--- src/rtl/pkt_desc_dispatch.sv ---
// -----------------------------------------------------------------------------
// pkt_desc_dispatch
//
// Pops packet descriptors from the upstream descriptor prefetch ring buffer.
// Each descriptor is split into a stream of FLIT_BYTES-sized read requests
// for the DMA read engine.
//
// Descriptor layout (DESC_WIDTH bits, LSB first):
//   [ADDR_WIDTH-1:0] host address, then LEN_WIDTH bits byte length,
//   then QID_WIDTH bits queue id.
//
// Ports:
//   clk           clock
//   rst_n         synchronous active-low reset
//   rb_rd_data    ring buffer head descriptor
//   rb_rd_en      pop head descriptor
//   rb_occup      ring buffer occupancy (already net of this cycle's pop)
//   enable        allow new descriptor pops (an active descriptor always completes)
//   req_valid/req_ready  flit request handshake
//   req_addr      flit host address
//   req_bytes     valid bytes in this flit (1..FLIT_BYTES)
//   req_qid       queue id of the owning descriptor
//   req_last      last flit of the descriptor
//   desc_cnt      descriptors popped (including zero-length ones)
//   flit_cnt      request handshakes completed
//   zero_len_cnt  zero-length descriptors dropped (saturating)
//
// Optional feature macro: PKT_DESC_DISPATCH_BACK2BACK_EN
//   When defined, the next descriptor is popped in the same cycle as the
//   last-flit handshake. This gives gap-free request streams. rb_rd_en then
//   also depends on req_ready.
// -----------------------------------------------------------------------------
module pkt_desc_dispatch #(
    parameter int RB_AWIDTH  = 9,
    parameter int ADDR_WIDTH = 64,
    parameter int LEN_WIDTH  = 16,
    parameter int QID_WIDTH  = 16,
    parameter int DESC_WIDTH = ADDR_WIDTH + LEN_WIDTH + QID_WIDTH,
    parameter int FLIT_BYTES = 64
) (
    input  logic                          clk,
    input  logic                          rst_n,
    input  logic [DESC_WIDTH-1:0]         rb_rd_data,
    output logic                          rb_rd_en,
    input  logic [RB_AWIDTH-1:0]          rb_occup,
    input  logic                          enable,
    output logic                          req_valid,
    input  logic                          req_ready,
    output logic [ADDR_WIDTH-1:0]         req_addr,
    output logic [$clog2(FLIT_BYTES):0]   req_bytes,
    output logic [QID_WIDTH-1:0]          req_qid,
    output logic                          req_last,
    output logic [31:0]                   desc_cnt,
    output logic [31:0]                   flit_cnt,
    output logic [15:0]                   zero_len_cnt
);

    localparam int BW = $clog2(FLIT_BYTES) + 1;
    localparam logic [LEN_WIDTH-1:0]  FLIT_LEN  = LEN_WIDTH'(FLIT_BYTES);
    localparam logic [ADDR_WIDTH-1:0] FLIT_STEP = ADDR_WIDTH'(FLIT_BYTES);

    typedef enum logic {
        S_IDLE  = 1'b0,
        S_ISSUE = 1'b1
    } state_t;

    state_t                  r_state;
    logic                    r_enable;
    logic [RB_AWIDTH-1:0]    r_occ;
    logic [ADDR_WIDTH-1:0]   r_addr;
    logic [LEN_WIDTH-1:0]    r_rem;
    logic [QID_WIDTH-1:0]    r_qid;
    logic [31:0]             r_desc_cnt;
    logic [31:0]             r_flit_cnt;
    logic [15:0]             r_zero_cnt;

    logic [ADDR_WIDTH-1:0]   w_desc_addr;
    logic [LEN_WIDTH-1:0]    w_desc_len;
    logic [QID_WIDTH-1:0]    w_desc_qid;
    logic                    w_last;
    logic                    w_hs;
    logic                    w_can_pop;
    logic                    w_pop;

    assign w_desc_addr = rb_rd_data[ADDR_WIDTH-1:0];
    assign w_desc_len  = rb_rd_data[ADDR_WIDTH +: LEN_WIDTH];
    assign w_desc_qid  = rb_rd_data[ADDR_WIDTH+LEN_WIDTH +: QID_WIDTH];

    assign w_last = (r_rem <= FLIT_LEN);
    assign w_hs   = (r_state == S_ISSUE) && req_ready;

    // r_occ is rb_occup from the previous cycle. rb_occup is already reduced
    // by any pop in that cycle, so r_occ never overcounts. The pop decision
    // uses only registered state; it must never look at rb_occup, because
    // rb_occup depends combinationally on rb_rd_en. rst_n gates the pop so
    // that no descriptor is lost while reset is being applied.
    assign w_can_pop = r_enable && (r_occ != '0);

`ifdef PKT_DESC_DISPATCH_BACK2BACK_EN
    assign w_pop = rst_n && w_can_pop &&
                   ((r_state == S_IDLE) || (w_hs && w_last));
`else
    assign w_pop = rst_n && w_can_pop && (r_state == S_IDLE);
`endif

    assign rb_rd_en     = w_pop;
    assign req_valid    = (r_state == S_ISSUE);
    assign req_addr     = r_addr;
    assign req_qid      = r_qid;
    assign req_last     = w_last && (r_state == S_ISSUE);
    // On the last flit r_rem is at most FLIT_BYTES, so it fits in BW bits.
    assign req_bytes    = (r_state != S_ISSUE) ? '0 :
                          (w_last ? r_rem[BW-1:0] : BW'(FLIT_BYTES));
    assign desc_cnt     = r_desc_cnt;
    assign flit_cnt     = r_flit_cnt;
    assign zero_len_cnt = r_zero_cnt;

    always_ff @(posedge clk) begin
        if (!rst_n) begin
            r_state    <= S_IDLE;
            r_enable   <= 1'b0;
            r_occ      <= '0;
            r_addr     <= '0;
            r_rem      <= '0;
            r_qid      <= '0;
            r_desc_cnt <= '0;
            r_flit_cnt <= '0;
            r_zero_cnt <= '0;
        end else begin
            r_enable <= enable;
            r_occ    <= rb_occup;

            if (w_hs) begin
                r_flit_cnt <= r_flit_cnt + 32'd1;
                r_addr     <= r_addr + FLIT_STEP;
                r_rem      <= r_rem - FLIT_LEN;
                if (w_last) begin
                    r_state <= S_IDLE;
                end
            end

            // A pop overrides the handshake updates above. With back-to-back
            // enabled, a pop can land in the same cycle as the last handshake.
            if (w_pop) begin
                r_desc_cnt <= r_desc_cnt + 32'd1;
                if (w_desc_len == '0) begin
                    if (r_zero_cnt != 16'hFFFF) begin
                        r_zero_cnt <= r_zero_cnt + 16'd1;
                    end
                    r_state <= S_IDLE;
                end else begin
                    r_addr  <= w_desc_addr;
                    r_rem   <= w_desc_len;
                    r_qid   <= w_desc_qid;
                    r_state <= S_ISSUE;
                end
            end
        end
    end

endmodule

--- config.mk ---
export PLATFORM = ihp-sg13g2
export DESIGN_NAME = pkt_desc_dispatch
export DESIGN_NICKNAME = d
export VERILOG_FILES = /design/src/rtl/pkt_desc_dispatch.sv
export SDC_FILE = /design/constraint.sdc
export NUM_CORES = 1
export LEC_CHECK = 0
export BUFFER_PORTS_ARGS = -buffer_cell sg13g2_buf_4
export CAP_MARGIN = 20
export CORE_MARGIN = 20
export CORE_UTILIZATION = 30
export CTS_CLUSTER_DIAMETER = 80
export DETAILED_ROUTE_END_ITERATION = 7
export HOLD_SLACK_MARGIN = 0.06
export PLACE_DENSITY = 0.48
export SYNTH_ARGS = -nofsm -noshare
export SYNTH_HDL_FRONTEND = slang
export SYNTH_SLANG_ARGS = --single-unit
--- constraint.sdc ---
create_clock -name clk -period 4.2 [get_ports clk]
set_clock_uncertainty 0.1 [all_clocks]
set_input_delay 1.26 -clock clk [delete_from_list [all_inputs] [get_ports clk]]
set_output_delay 1.26 -clock clk [all_outputs]
set_load 0.02 [all_outputs]
* Yosys cells after proc, flatten, opt, wreduce, memory -nomap -nowiden
Cells that the tools add are included.
Storage, ports and cells: logic and storage cells 42, register bits 187, output and inout port bits 170, bits of input ports 109
Operators by class: muxes and demuxes 12, eq/ne operators 1, add/sub/neg operators 5, reductions and logical operators 12, bitwise logic cells 2, order comparisons 1
Operators with widths (number):
- 2-to-1 mux 64 bit | 3
- adder 32 x 1 -> 32 bit (second input constant) | 2
- adder 64 x 7 -> 64 bit (second input constant) | 1
- 2-to-1 mux 16 bit | 3
- adder 16 x 1 -> 16 bit (second input constant) | 1
- <= comparator 16 x 7 -> 1 bit (second input constant) | 1
- logical NOT 16 bit | 1
- inequality test 16 bit (second input constant) | 1
- subtractor 16 x 7 -> 16 bit (second input constant) | 1
- 2-to-1 mux 7 bit | 2
- nonzero test 9 bit | 1
- logical AND 1 bit | 5
- 2-to-1 mux 1 bit | 4
- AND reduction 2 bit | 2
- nonzero test 2 bit | 2
- AND reduction 3 bit | 1
- inverter 1 bit | 2

* Depth between registers and ports, before layout
Gate-level depths: netlist of the first run.
depth in word-level cells 6, depth in mapped cells 10, gate-level depth less buffers 6

* Worst setup path before layout of the first run
No wires, ideal clock.
path type input -> output, start point input rst_n, end point output rb_rd_en, slack 903 ps, stages 5, data required time 2840 ps, buffers on the path 2, arrival 1937 ps, path through nand2_1 -> nor2_1 -> and2_1 -> buf_1 -> buf_1
Between the ends: word-level cells in the longest chain between the ends 2
Ends and longest elaborated chain:
- from (decl) | line 42 | input logic rst_n,
- logical AND 1 bit (2 in a row) | line 103 | assign w_pop = rst_n && w_can_pop && (r_state == S_IDLE);
- to (decl) | line 44 | output logic rb_rd_en,
Every way passes these cells.

* Worst setup path after layout of the first run
Same ends and word-level chain as after synthesis.

==> results.ini, run 1 <==
[grt]
grt_usage = 0.07273
grt_pass1_wl_um = 65890
gr-total-overflow = 0
grt_max_degree = 17
antenna_found_initial = 0
grt_pass1_vias = 8887

[cts]
cts.sinks = 187
htreeDepth = 5
cts_buffer_depth = 3
cts_hold_buf = 0
cts_buffers = 49
cts-root-buf = buf_8
postCtsSetupBuffers = 0
cts_resized = 0
cts_tree = done
clock_latency_ns = 0.38
clkTransAtPathRegs_ns = 0.03

[power]
powerDensity_nw_per_um2 = 183.8
total_power_uw = 4468
leakage_uw = 2.204
peakVddDrop_v = 0.006732

[cells_and_area]
final_cell_mix = buf_4 (278), dfrbpq_1 (187), tiehi (187), nand2_1 (140), nor2_1 (113)
antennaDiodeCount = 0
area_growth_pct = 39.09
final_common_cell = buf_4
nNetsFinal = 1670
layout-drive-gt1-share = 0.2174

[drt]
ant_nets = 0
metal4_length_um = 355
vias = 8185
wl_metal3_um = 21530
dr.pass1.iters = 4
routed_wl_um = 43800
drc = 0
routedWlPerCell_um = 28.00
avgViaCountPerCell = 5.233
drt_iter0_drc = 308
wl_metal2_um = 21910

[synth]
yosysSeqAreaShare = 0.5241
synth-seq-cells = 187
ys_warn_count = 1
synth_area_um2 = 17480
post-synth-top-area-cell = dfrbpq_1
synth_area_leaders = dfrbpq_1 (52%), xnor2_1 (6.2%), nand2_1 (5.8%)
synthCells = 1048
avgSynthCellArea_um2 = 16.68
yosysTopAreaCellShare = 0.5241
ys.flop_type = dfrbpq_1
ys_types = 34

[floorplanning]
die_w_um = 281.4
core_um2 = 57380
die_area_um2 = 79180
std_cell_rows = 63
initial_core_util = 0.3046
die_h_um = 281.4
nWellTaps = 0
pin_count = 279

[sta]
fmax_mhz = 297.2
setup_viol = 0
rsz0062_at_grt = no
hold_violations = 0
min_period_ns = 3.364
min_period_over_period = 0.8010
slew_violations = 0
fin_setup_tns_ns = 0
drv_fanout = 1
slew_headroom = 0.7905
timing.hold.ws_ns = 0.1997
worstMarginPinSlew_ns = 0.5254

[job]
maxCapViolCount = 0

[placed_design]
dp_hpwl_um = 35450
globalplace.congestion = 0.5851
port_buffers = 278

[worst_hold_path]
min_path_type = flip-flop to flip-flop

[setup_path]
start_kind = primary input
end_kind = output port
critPathMaxFanout = 6
crit_required_ns = 2.84
crit_type = primary input to output port
worstPathArrival_ns = 2.00

[status]
status = complete, but fails checks
violations = max-fanout violations

[cells by family (layout without fill, tap and decap cells)]
| group | count (synthesis) | in the layout | synth area share |
|---|---|---|---|
| other | 1 | 187 | 0.0004152 |
| xor gates and xnor gates | 135 | 135 | 0.1121 |
| muxes | 2 | 2 | 0.002076 |
| buffers and inverters | 98 | 428 | 0.04214 |
| and+or+nand+nor | 480 | 480 | 0.2408 |
| AOI/OAI and AO/OA | 145 | 145 | 0.07835 |
| DFF | 187 | 187 | 0.5241 |
[sequential cells by signal (all words and copies together) (netlist names)]
signal / count
zero_len_cnt: 16
r_rem: 16
req_qid: 16
req_addr: 64
req_valid: 1
desc_cnt: 32
r_enable: 1
flit_cnt: 32
r_occ: 9
[cell usage after synthesis, types with 5 or more instances]
cell type and count:
xnor2_1 75, o21ai_1 42, nor4_1 33, inv_1 27, nand3_1 53, a21oi_1 85, and2_1 33, nand4_1 36
or3_1 6, buf_1 66, xor2_1 60, a22oi_1 10, and3_1 13, and4_1 5, dfrbpq_1 187, nor2_1 113
nor2b_1 5, nor3_1 23, nand2_1 140
[report_power, final]
| part | internal, µW | total (µW) | switching, µW |
|---|---|---|---|
| combinational | 119 | 250 | 130 |
| sequential | 2470 | 2500 | 29.9 |
| clock | 1130 | 1720 | 584 |
| total | 3720 | 4470 | 745 |
[metal layers]
metal   track usage  vias up  part of all wire
Metal2       0.1636     3606              0.50
Metal1            -     4536                 -
Metal4            0        0            0.0081
Metal3       0.1303       43              0.49
Metal5            0        -                 0
[final timing paths]
path / from / end / slack [ns] / depth (start not counted)
setup / recovery: rst_n / rb_rd_en / 0.84 / 6
setup reg to reg: req_valid / req_addr[62] / 1.80 / 8
hold reg to reg: req_addr[4] / req_addr[4] / 0.20 / 2
hold / removal: req_addr[4] / req_addr[4] / 0.20 / 2
[worst max-delay path: stages]
cell and delay [ns]:
buf_4 0.09, nand2_1 0.08, nor2_1 0.06, buf_1 0.14, and2_1 0.22, buf_4 0.16
[through the flow]
stage          instance area, µm²  setup WS, ns  instances    util
4_1_cts                     24310        0.8279       1564  0.4237
2_1_floorplan               18830        0.9031       1234       -
5_1_grt                     24310        0.7636       1564  0.4237
6_report                    24310        0.8357       1564  0.4237
3_3_place_gp                22780        0.8307       1510  0.3970
3_5_place_dp                22780        0.8271       1510  0.3970
[layout make-up]
cell class              instances  area (µm²)
multi-input cells             762        7575
flip-flops and latches        187        9161
tie cells                     187        1357
inverters                      27       147.0
clock inverters                 5       27.22
fillers                      3585       33070
clock buffers                  49        1504
repair buffers                347        4541
No activity file was read; power rests on OpenSTA's default activity.
==> inputs of run 2 (changes only) <==
--- a/config.mk
+++ b/config.mk
@@ -5,6 +5,7 @@
 export SDC_FILE = /design/constraint.sdc
 export NUM_CORES = 1
 export LEC_CHECK = 0
+export ABC_AREA = 1
 export BUFFER_PORTS_ARGS = -buffer_cell sg13g2_buf_4
 export CAP_MARGIN = 20
 export CORE_MARGIN = 20
==> constraint.sdc (replaced) <==
create_clock -name clk -period 3.45 [get_ports clk]
set_clock_uncertainty 0.1 [all_clocks]
set_input_delay 1.035 -clock clk [delete_from_list [all_inputs] [get_ports clk]]
set_output_delay 1.035 -clock clk [all_outputs]
set_load 0.02 [all_outputs]
==> run 2 against run 1 <==
The flow still finishes with violations (max-fanout violations). Combinational power is 34% higher. Setup slack worse by 0.42 ns. First-iteration DRC count shrank 17%. Critical path type is now flip-flop to output port. Highest routed layer unchanged.
==> results.ini, run 2 <==
[sta]
min_period_over_period = 0.8792
worstMarginPinSlew_ns = 0.4412  ; -0.08424 ns
slew_violations = 0  ; unchanged
rsz0062_at_grt = no
setup_viol = 0  ; unchanged
slew_headroom = 0.8241  ; +0.03360
timing.final.ws_setup_ns = 0.4168  ; -0.4189 ns
fin_setup_tns_ns = 0  ; unchanged
drv_fanout = 1  ; unchanged
min_period_ns = 3.033
hold_violations = 0  ; unchanged
fmax_mhz = 329.7

[grt]
grt_pass1_wl_um = 65080  ; -1.2%
antenna_found_initial = 0  ; unchanged
grt_max_degree = 17  ; unchanged
grt_pass1_vias = 9205  ; +3.6%
grt_usage = 0.07343  ; +0.0006949
gr-total-overflow = 0  ; unchanged

[setup_path]
r2r-end = req_addr[58]
crit_required_ns = 2.31  ; -0.53 ns
worst-r2r-setup-slack_ns = 1.01  ; -0.79 ns
worstPathArrival_ns = 1.90  ; -0.10 ns
ff2ff_path_depth = 17  ; +9
critPathMaxFanout = 6  ; unchanged
rr_startpoint = req_valid
start_kind = flip-flop
crit_type = flip-flop to output port
end_kind = output port

[floorplanning]
initial_core_util = 0.3076  ; +0.002995
core_um2 = 56020  ; -2.4%
nWellTaps = 0  ; unchanged
die_area_um2 = 78220  ; -1.2%
pin_count = 279  ; unchanged
die_h_um = 279.7  ; -0.61%
die_w_um = 279.7  ; -0.61%
std_cell_rows = 62  ; -1.6%

[cells_and_area]
final_common_cell = buf_4
largest_reg_flops = 64  ; unchanged
nNetsFinal = 1776  ; +6.3%
final_cell_mix = buf_4 (279), dfrbpq_1 (187), tiehi (187), inv_1 (158), nor2_1 (129)
final_area_um2 = 24350  ; +0.13%
fillers = 3489  ; -2.7%
layout-drive-gt1-share = 0.2240  ; +0.006561
final_util = 0.4346  ; +0.01087
antennaDiodeCount = 0  ; unchanged
area_growth_pct = 41.27

[synth]
synth-seq-cells = 187  ; unchanged
ys_warn_count = 1  ; unchanged
synth_area_um2 = 17230  ; -1.4%
synthTopCellsByCount = dfrbpq_1 (187), inv_1 (153), nor2_1 (129)
ys.flop_type = dfrbpq_1
avgSynthCellArea_um2 = 15.32  ; -8.2%
post-synth-top-area-cell = dfrbpq_1
yosysTopAreaCellShare = 0.5316  ; +0.007500
ys_types = 30  ; -12%
yosysSeqAreaShare = 0.5316  ; +0.007500
synth_area_leaders = dfrbpq_1 (53%), nor2_1 (5.4%), a21oi_1 (5.4%)
synthCells = 1125  ; +7.3%
synth.most_common_cell = dfrbpq_1

[drt]
drt_iter0_drc = 257  ; -17%
routed_wl_um = 44110  ; +0.72%
routedWlPerCell_um = 26.41  ; -5.7%
drc = 0  ; unchanged
dr.pass1.iters = 4  ; unchanged
vias = 8580  ; +4.8%
ant_nets = 0  ; unchanged
avgViaCountPerCell = 5.138  ; -1.8%

[worst_hold_path]
holdPathEnd = req_qid[13]
holdCritStartpoint = req_qid[13]
min_path_type = flip-flop to flip-flop
hold_depth = 2  ; unchanged

[placed_design]
port_buffers = 278  ; unchanged
globalplace.congestion = 0.5322  ; -9.0%
dp_hpwl_um = 36630  ; +3.3%
dpl_worst_slack_ns = 0.1339  ; -0.6932 ns
dpl_cell_area_um2 = 22810  ; +0.14%

[power]
leakage_uw = 2.116  ; -4.0%
powerDensity_nw_per_um2 = 225.3  ; +23%
total_power_uw = 5484  ; +23%
peakVddDrop_v = 0.003523  ; -48%

[cts]
cts_resized = 0  ; unchanged
cts.sinks = 187  ; unchanged
cts_tree = done
cts_hold_buf = 0  ; unchanged
clock_latency_ns = 0.38  ; about the same
clkTransAtPathRegs_ns = 0.03  ; about the same
cts_buffers = 49  ; unchanged
cts-root-buf = buf_8
cts_buffer_depth = 3  ; unchanged
htreeDepth = 5  ; unchanged
postCtsSetupBuffers = 0  ; unchanged

[status]
status = complete, but fails checks
violations = max-fanout violations

[job]
maxCapViolCount = 0  ; unchanged

[run 2: worst max-delay path by stage]
stage / from / slack (ns) / end / depth (start not counted)
2_1_floorplan: req_ready / 0.56 / req_addr[63] / 18
3_3_place_gp: req_ready / 0.23 / req_addr[63] / 19
3_5_place_dp: req_ready / 0.13 / req_addr[63] / 19
4_1_cts: r_rem[11] / 0.37 / req_bytes[1] / 10
5_1_grt: r_rem[11] / 0.20 / req_bytes[2] / 10
6_report: r_rem[11] / 0.42 / req_bytes[3] / 10
[run 2: power by group]
group / internal [µW] / switching [µW] / total [µW]
Clock: 1380 / 714 / 2100
Combinational: 156 / 179 / 336
Sequential: 3010 / 37.1 / 3050
[run 2: layer usage]
| layer | wire (µm) | global-route usage |
|---|---|---|
| Metal2 | 22920 | 0.1711 |
| Metal3 | 20620 | 0.1263 |
| Metal4 | 573 | 0.0006066 |
| Metal5 | 0 | 0 |
[run 2: cells by family after synthesis]
kind of cell / after synthesis / synth area share
AND/OR/NAND/NOR: 479 / 0.2443
AO/OA/AOI/OAI: 209 / 0.1111
buffers and inverters: 195 / 0.06717
flip-flops: 187 / 0.5316
XOR/XNOR: 54 / 0.04548
other: 1 / 0.0004211
[run 2: final cells by class]
cell class	count	area, µm²	area share
clock buffers	49	1504	0.06178
clock inverters	5	27.22	0.001118
inverters	154	843.7	0.03465
multi-input cells	742	6907	0.2837
flip-flops and latches	187	9161	0.3763
tie cells	187	1357	0.05575
repair buffers	346	4545	0.1867
[run 2: per-stage QoR]
stage / cells / hold WS [ns]
floorplan: 1311 / 0.1894
global placement: 1616 / 0.1785
detailed placement: 1616 / 0.1804
CTS: 1670 / 0.1894
global route: 1670 / 0.2025
finish: 1670 / 0.1858
[run 2: worst max-delay path, cell delays in order, from the launching register on]
cell      delay, ns
dfrbpq_1       0.18
inv_1          0.07
nand2_1        0.08
nor4_1         0.12
inv_1          0.07
nor4_1         0.36
o21ai_1        0.14
nor2_1         0.16
inv_1          0.13
nor2_1         0.09
buf_4          0.12
==> inputs of run 3 (changes only) <==
--- a/config.mk
+++ b/config.mk
@@ -9,11 +9,11 @@
 export BUFFER_PORTS_ARGS = -buffer_cell sg13g2_buf_4
 export CAP_MARGIN = 20
 export CORE_MARGIN = 20
-export CORE_UTILIZATION = 30
+export CORE_UTILIZATION = 50
 export CTS_CLUSTER_DIAMETER = 80
 export DETAILED_ROUTE_END_ITERATION = 7
 export HOLD_SLACK_MARGIN = 0.06
-export PLACE_DENSITY = 0.48
+export PLACE_DENSITY = 0.75
 export SYNTH_ARGS = -nofsm -noshare
 export SYNTH_HDL_FRONTEND = slang
 export SYNTH_SLANG_ARGS = --single-unit
==> constraint.sdc (replaced) <==
create_clock -name clk -period 3.45 [get_ports clk]
set_clock_uncertainty 0.1 [all_clocks]
set_input_delay 1.035 -clock clk [delete_from_list [all_inputs] [get_ports clk]]
set_output_delay 1.035 -clock clk [all_outputs]
set_load 0.05 [all_outputs]
==> run 3 against run 2 <==
The run still ends with max-fanout violations unresolved. Combinational power grew 16%. Worst hold slack better by 0.0040 ns. Die area down 35%. Largest power group unchanged. Clock power shrank 2%. Cell area shrank 0.19%. Critical path depth shrank 5. First-iteration DRC count grew 45%. Clock-buffer cell count did not move. Non-clock buffer count is 5 lower.
==> results.ini, run 3 (synthesis results as in run 2) <==
[cells_and_area]
multi_input_area_um2 = 6907  ; unchanged
fillers = 1571  ; -55%
area_growth_pct = 41.01
final_cell_mix = buf_4 (278), dfrbpq_1 (187), tiehi (187), inv_1 (158), nor2_1 (129)
largest_reg_flops = 64  ; unchanged
layout-drive-gt1-share = 0.2234  ; -0.0005287
ff_latch_area_um2 = 9161  ; unchanged
antennaDiodeCount = 0  ; unchanged
final_common_cell = buf_4
final_util = 0.7229  ; +0.2883
instances_no_fill = 1665  ; -0.30%
nNetsFinal = 1771  ; -0.28%

[status]
status = complete, but fails checks
violations = max-fanout violations

[drt]
wl_metal3_um = 17160  ; -17%
drt_iter0_drc = 372  ; +45%
routed_wl_um = 40860  ; -7.4%
vias = 8792  ; +2.5%
dr.pass1.iters = 4  ; unchanged
ant_nets = 0  ; unchanged
routedWlPerCell_um = 24.54  ; -7.1%
avgViaCountPerCell = 5.280  ; +2.8%
drc = 0  ; unchanged
metal4_length_um = 1560  ; +170%
wl_metal2_um = 22140  ; -3.4%

[grt]
antenna_found_initial = 0  ; unchanged
use_metal4 = 0.009209  ; +0.008602
grt_usage = 0.1054  ; +0.03196
grt_pass1_wl_um = 62100  ; -4.6%
grtUsagemetal2 = 0.2671  ; +0.09609
grt_max_degree = 17  ; unchanged
grt_pass1_vias = 8903  ; -3.3%
use_metal3 = 0.1584  ; +0.03215
grt_busiest_layer = Metal2
gr-total-overflow = 0  ; unchanged

[power]
total_power_uw = 5490  ; +0.11%
swShare = 0.1708  ; +0.001229
p_int_uw = 4552  ; about the same
comb_power_share = 0.071  ; +0.010
seqPwrFrac = 0.556  ; about the same
peakVddDrop_v = 0.01401  ; +300%
clkPwrFrac = 0.373  ; -0.009
powerDensity_nw_per_um2 = 225.9  ; +0.30%
leakage_uw = 0.7532  ; -64%
netSwitchingPower_uw = 937.9  ; +0.84%

[floorplanning]
die_w_um = 225.7  ; -19%
std_cell_rows = 48  ; -23%
nWellTaps = 0  ; unchanged
core_um2 = 33620  ; -40%
initial_core_util = 0.5126  ; +0.2050
pin_count = 279  ; unchanged
die_area_um2 = 50920  ; -35%
die_h_um = 225.7  ; -19%

[sta]
drv_fanout = 1  ; unchanged
min_period_over_period = 0.8641  ; -0.01513
setup_viol = 0  ; unchanged
slew_headroom = 0.8652  ; +0.04112
rsz0062_at_grt = no
min_period_ns = 2.981  ; -0.05221 ns
worstMarginPinSlew_ns = 0.3381  ; -0.1031 ns
hold_violations = 0  ; unchanged
slew_violations = 0  ; unchanged
timing.hold.ws_ns = 0.1897  ; +0.003957 ns
fin_setup_tns_ns = 0  ; unchanged
fmax_mhz = 335.5  ; +1.8%

[cts]
postCtsSetupBuffers = 0  ; unchanged
htreeDepth = 5  ; unchanged
cts-root-buf = buf_8
cts_buffers = 49  ; unchanged
clkTransAtPathRegs_ns = 0.03  ; about the same
cts_hold_buf = 0  ; unchanged
cts_resized = 0  ; unchanged
cts.sinks = 187  ; unchanged
clock_latency_ns = 0.37  ; about the same
cts_buffer_depth = 3  ; unchanged
cts_tree = done

[setup_path]
end_kind = output port
worstPathArrival_ns = 1.85  ; -0.05 ns
critPathMaxFanout = 8  ; +2
start_kind = primary input
path_buf_inv = 3  ; -1
slowest_stage = inv_1
crit_type = primary input to output port
slowest_delay_ns = 0.21  ; -0.15 ns
cp_top_family = buffers and inverters
crit_required_ns = 2.31  ; about the same
critPathMostFrequentCell = buf_4
path_cells = buf_4, and3_2, nand2_1, inv_1, buf_4

[placed_design]
port_buffers = 278  ; unchanged
dp_cells = 1611  ; -0.31%
globalplace.congestion = 0.5681  ; +6.7%
dp_hpwl_um = 33840  ; -7.6%

[worst_hold_path]
min_path_type = flip-flop to flip-flop

[job]
maxCapViolCount = 0  ; unchanged

## run 3: path summary, 6_finish.rpt
check / cells past startpoint / end / slack, ns / from
setup / recovery: 5 / rb_rd_en / 0.47 / rst_n
hold / removal: 2 / req_qid[3] / 0.19 / req_qid[3]
setup reg to reg: 13 / desc_cnt[28] / 1.01 / req_valid
hold reg to reg: 2 / req_qid[3] / 0.19 / req_qid[3]
## run 3: metrics by stage
step	setup slack, ns	instance area, µm²
floorplan	0.5188	18580
global placement	0.3076	22770
detailed placement	0.2017	22770
CTS	0.4541	24300
global route	0.2999	24300
finish	0.4690	24300
## run 3: worst min-delay path: stages, from the launching register on
cell      delay [ns]
dfrbpq_1        0.18
inv_1           0.03
a21oi_1         0.05
## run 3: power by group through the flow
| stage | registers [µW] | clock network (µW) | logic [µW] |
|---|---|---|---|
| final | 3050 | 2050 | 389 |
| after global routing | 3060 | 2170 | 422 |
| after CTS | 3050 | 2080 | 388 |
| after detailed placement | 3080 | 0 | 386 |
| after global placement | 3070 | 0 | 383 |
| after floorplan | 3150 | 0 | 132 |
## run 3: layout make-up
type | count | share of cell area
Clock inverter | 5 | 0.001120
Tie cell | 187 | 0.05585
Multi-Input combinational cell | 742 | 0.2843
Inverter | 154 | 0.03472
Timing Repair Buffer | 341 | 0.1852
Clock buffer | 49 | 0.06190
Sequential cell | 187 | 0.3770
## run 3: routing by layer
layer,vias up,share of wire
Metal1,4746,-
Metal3,152,0.42
Metal2,3894,0.54
Metal4,0,0.038
Metal5,-,0
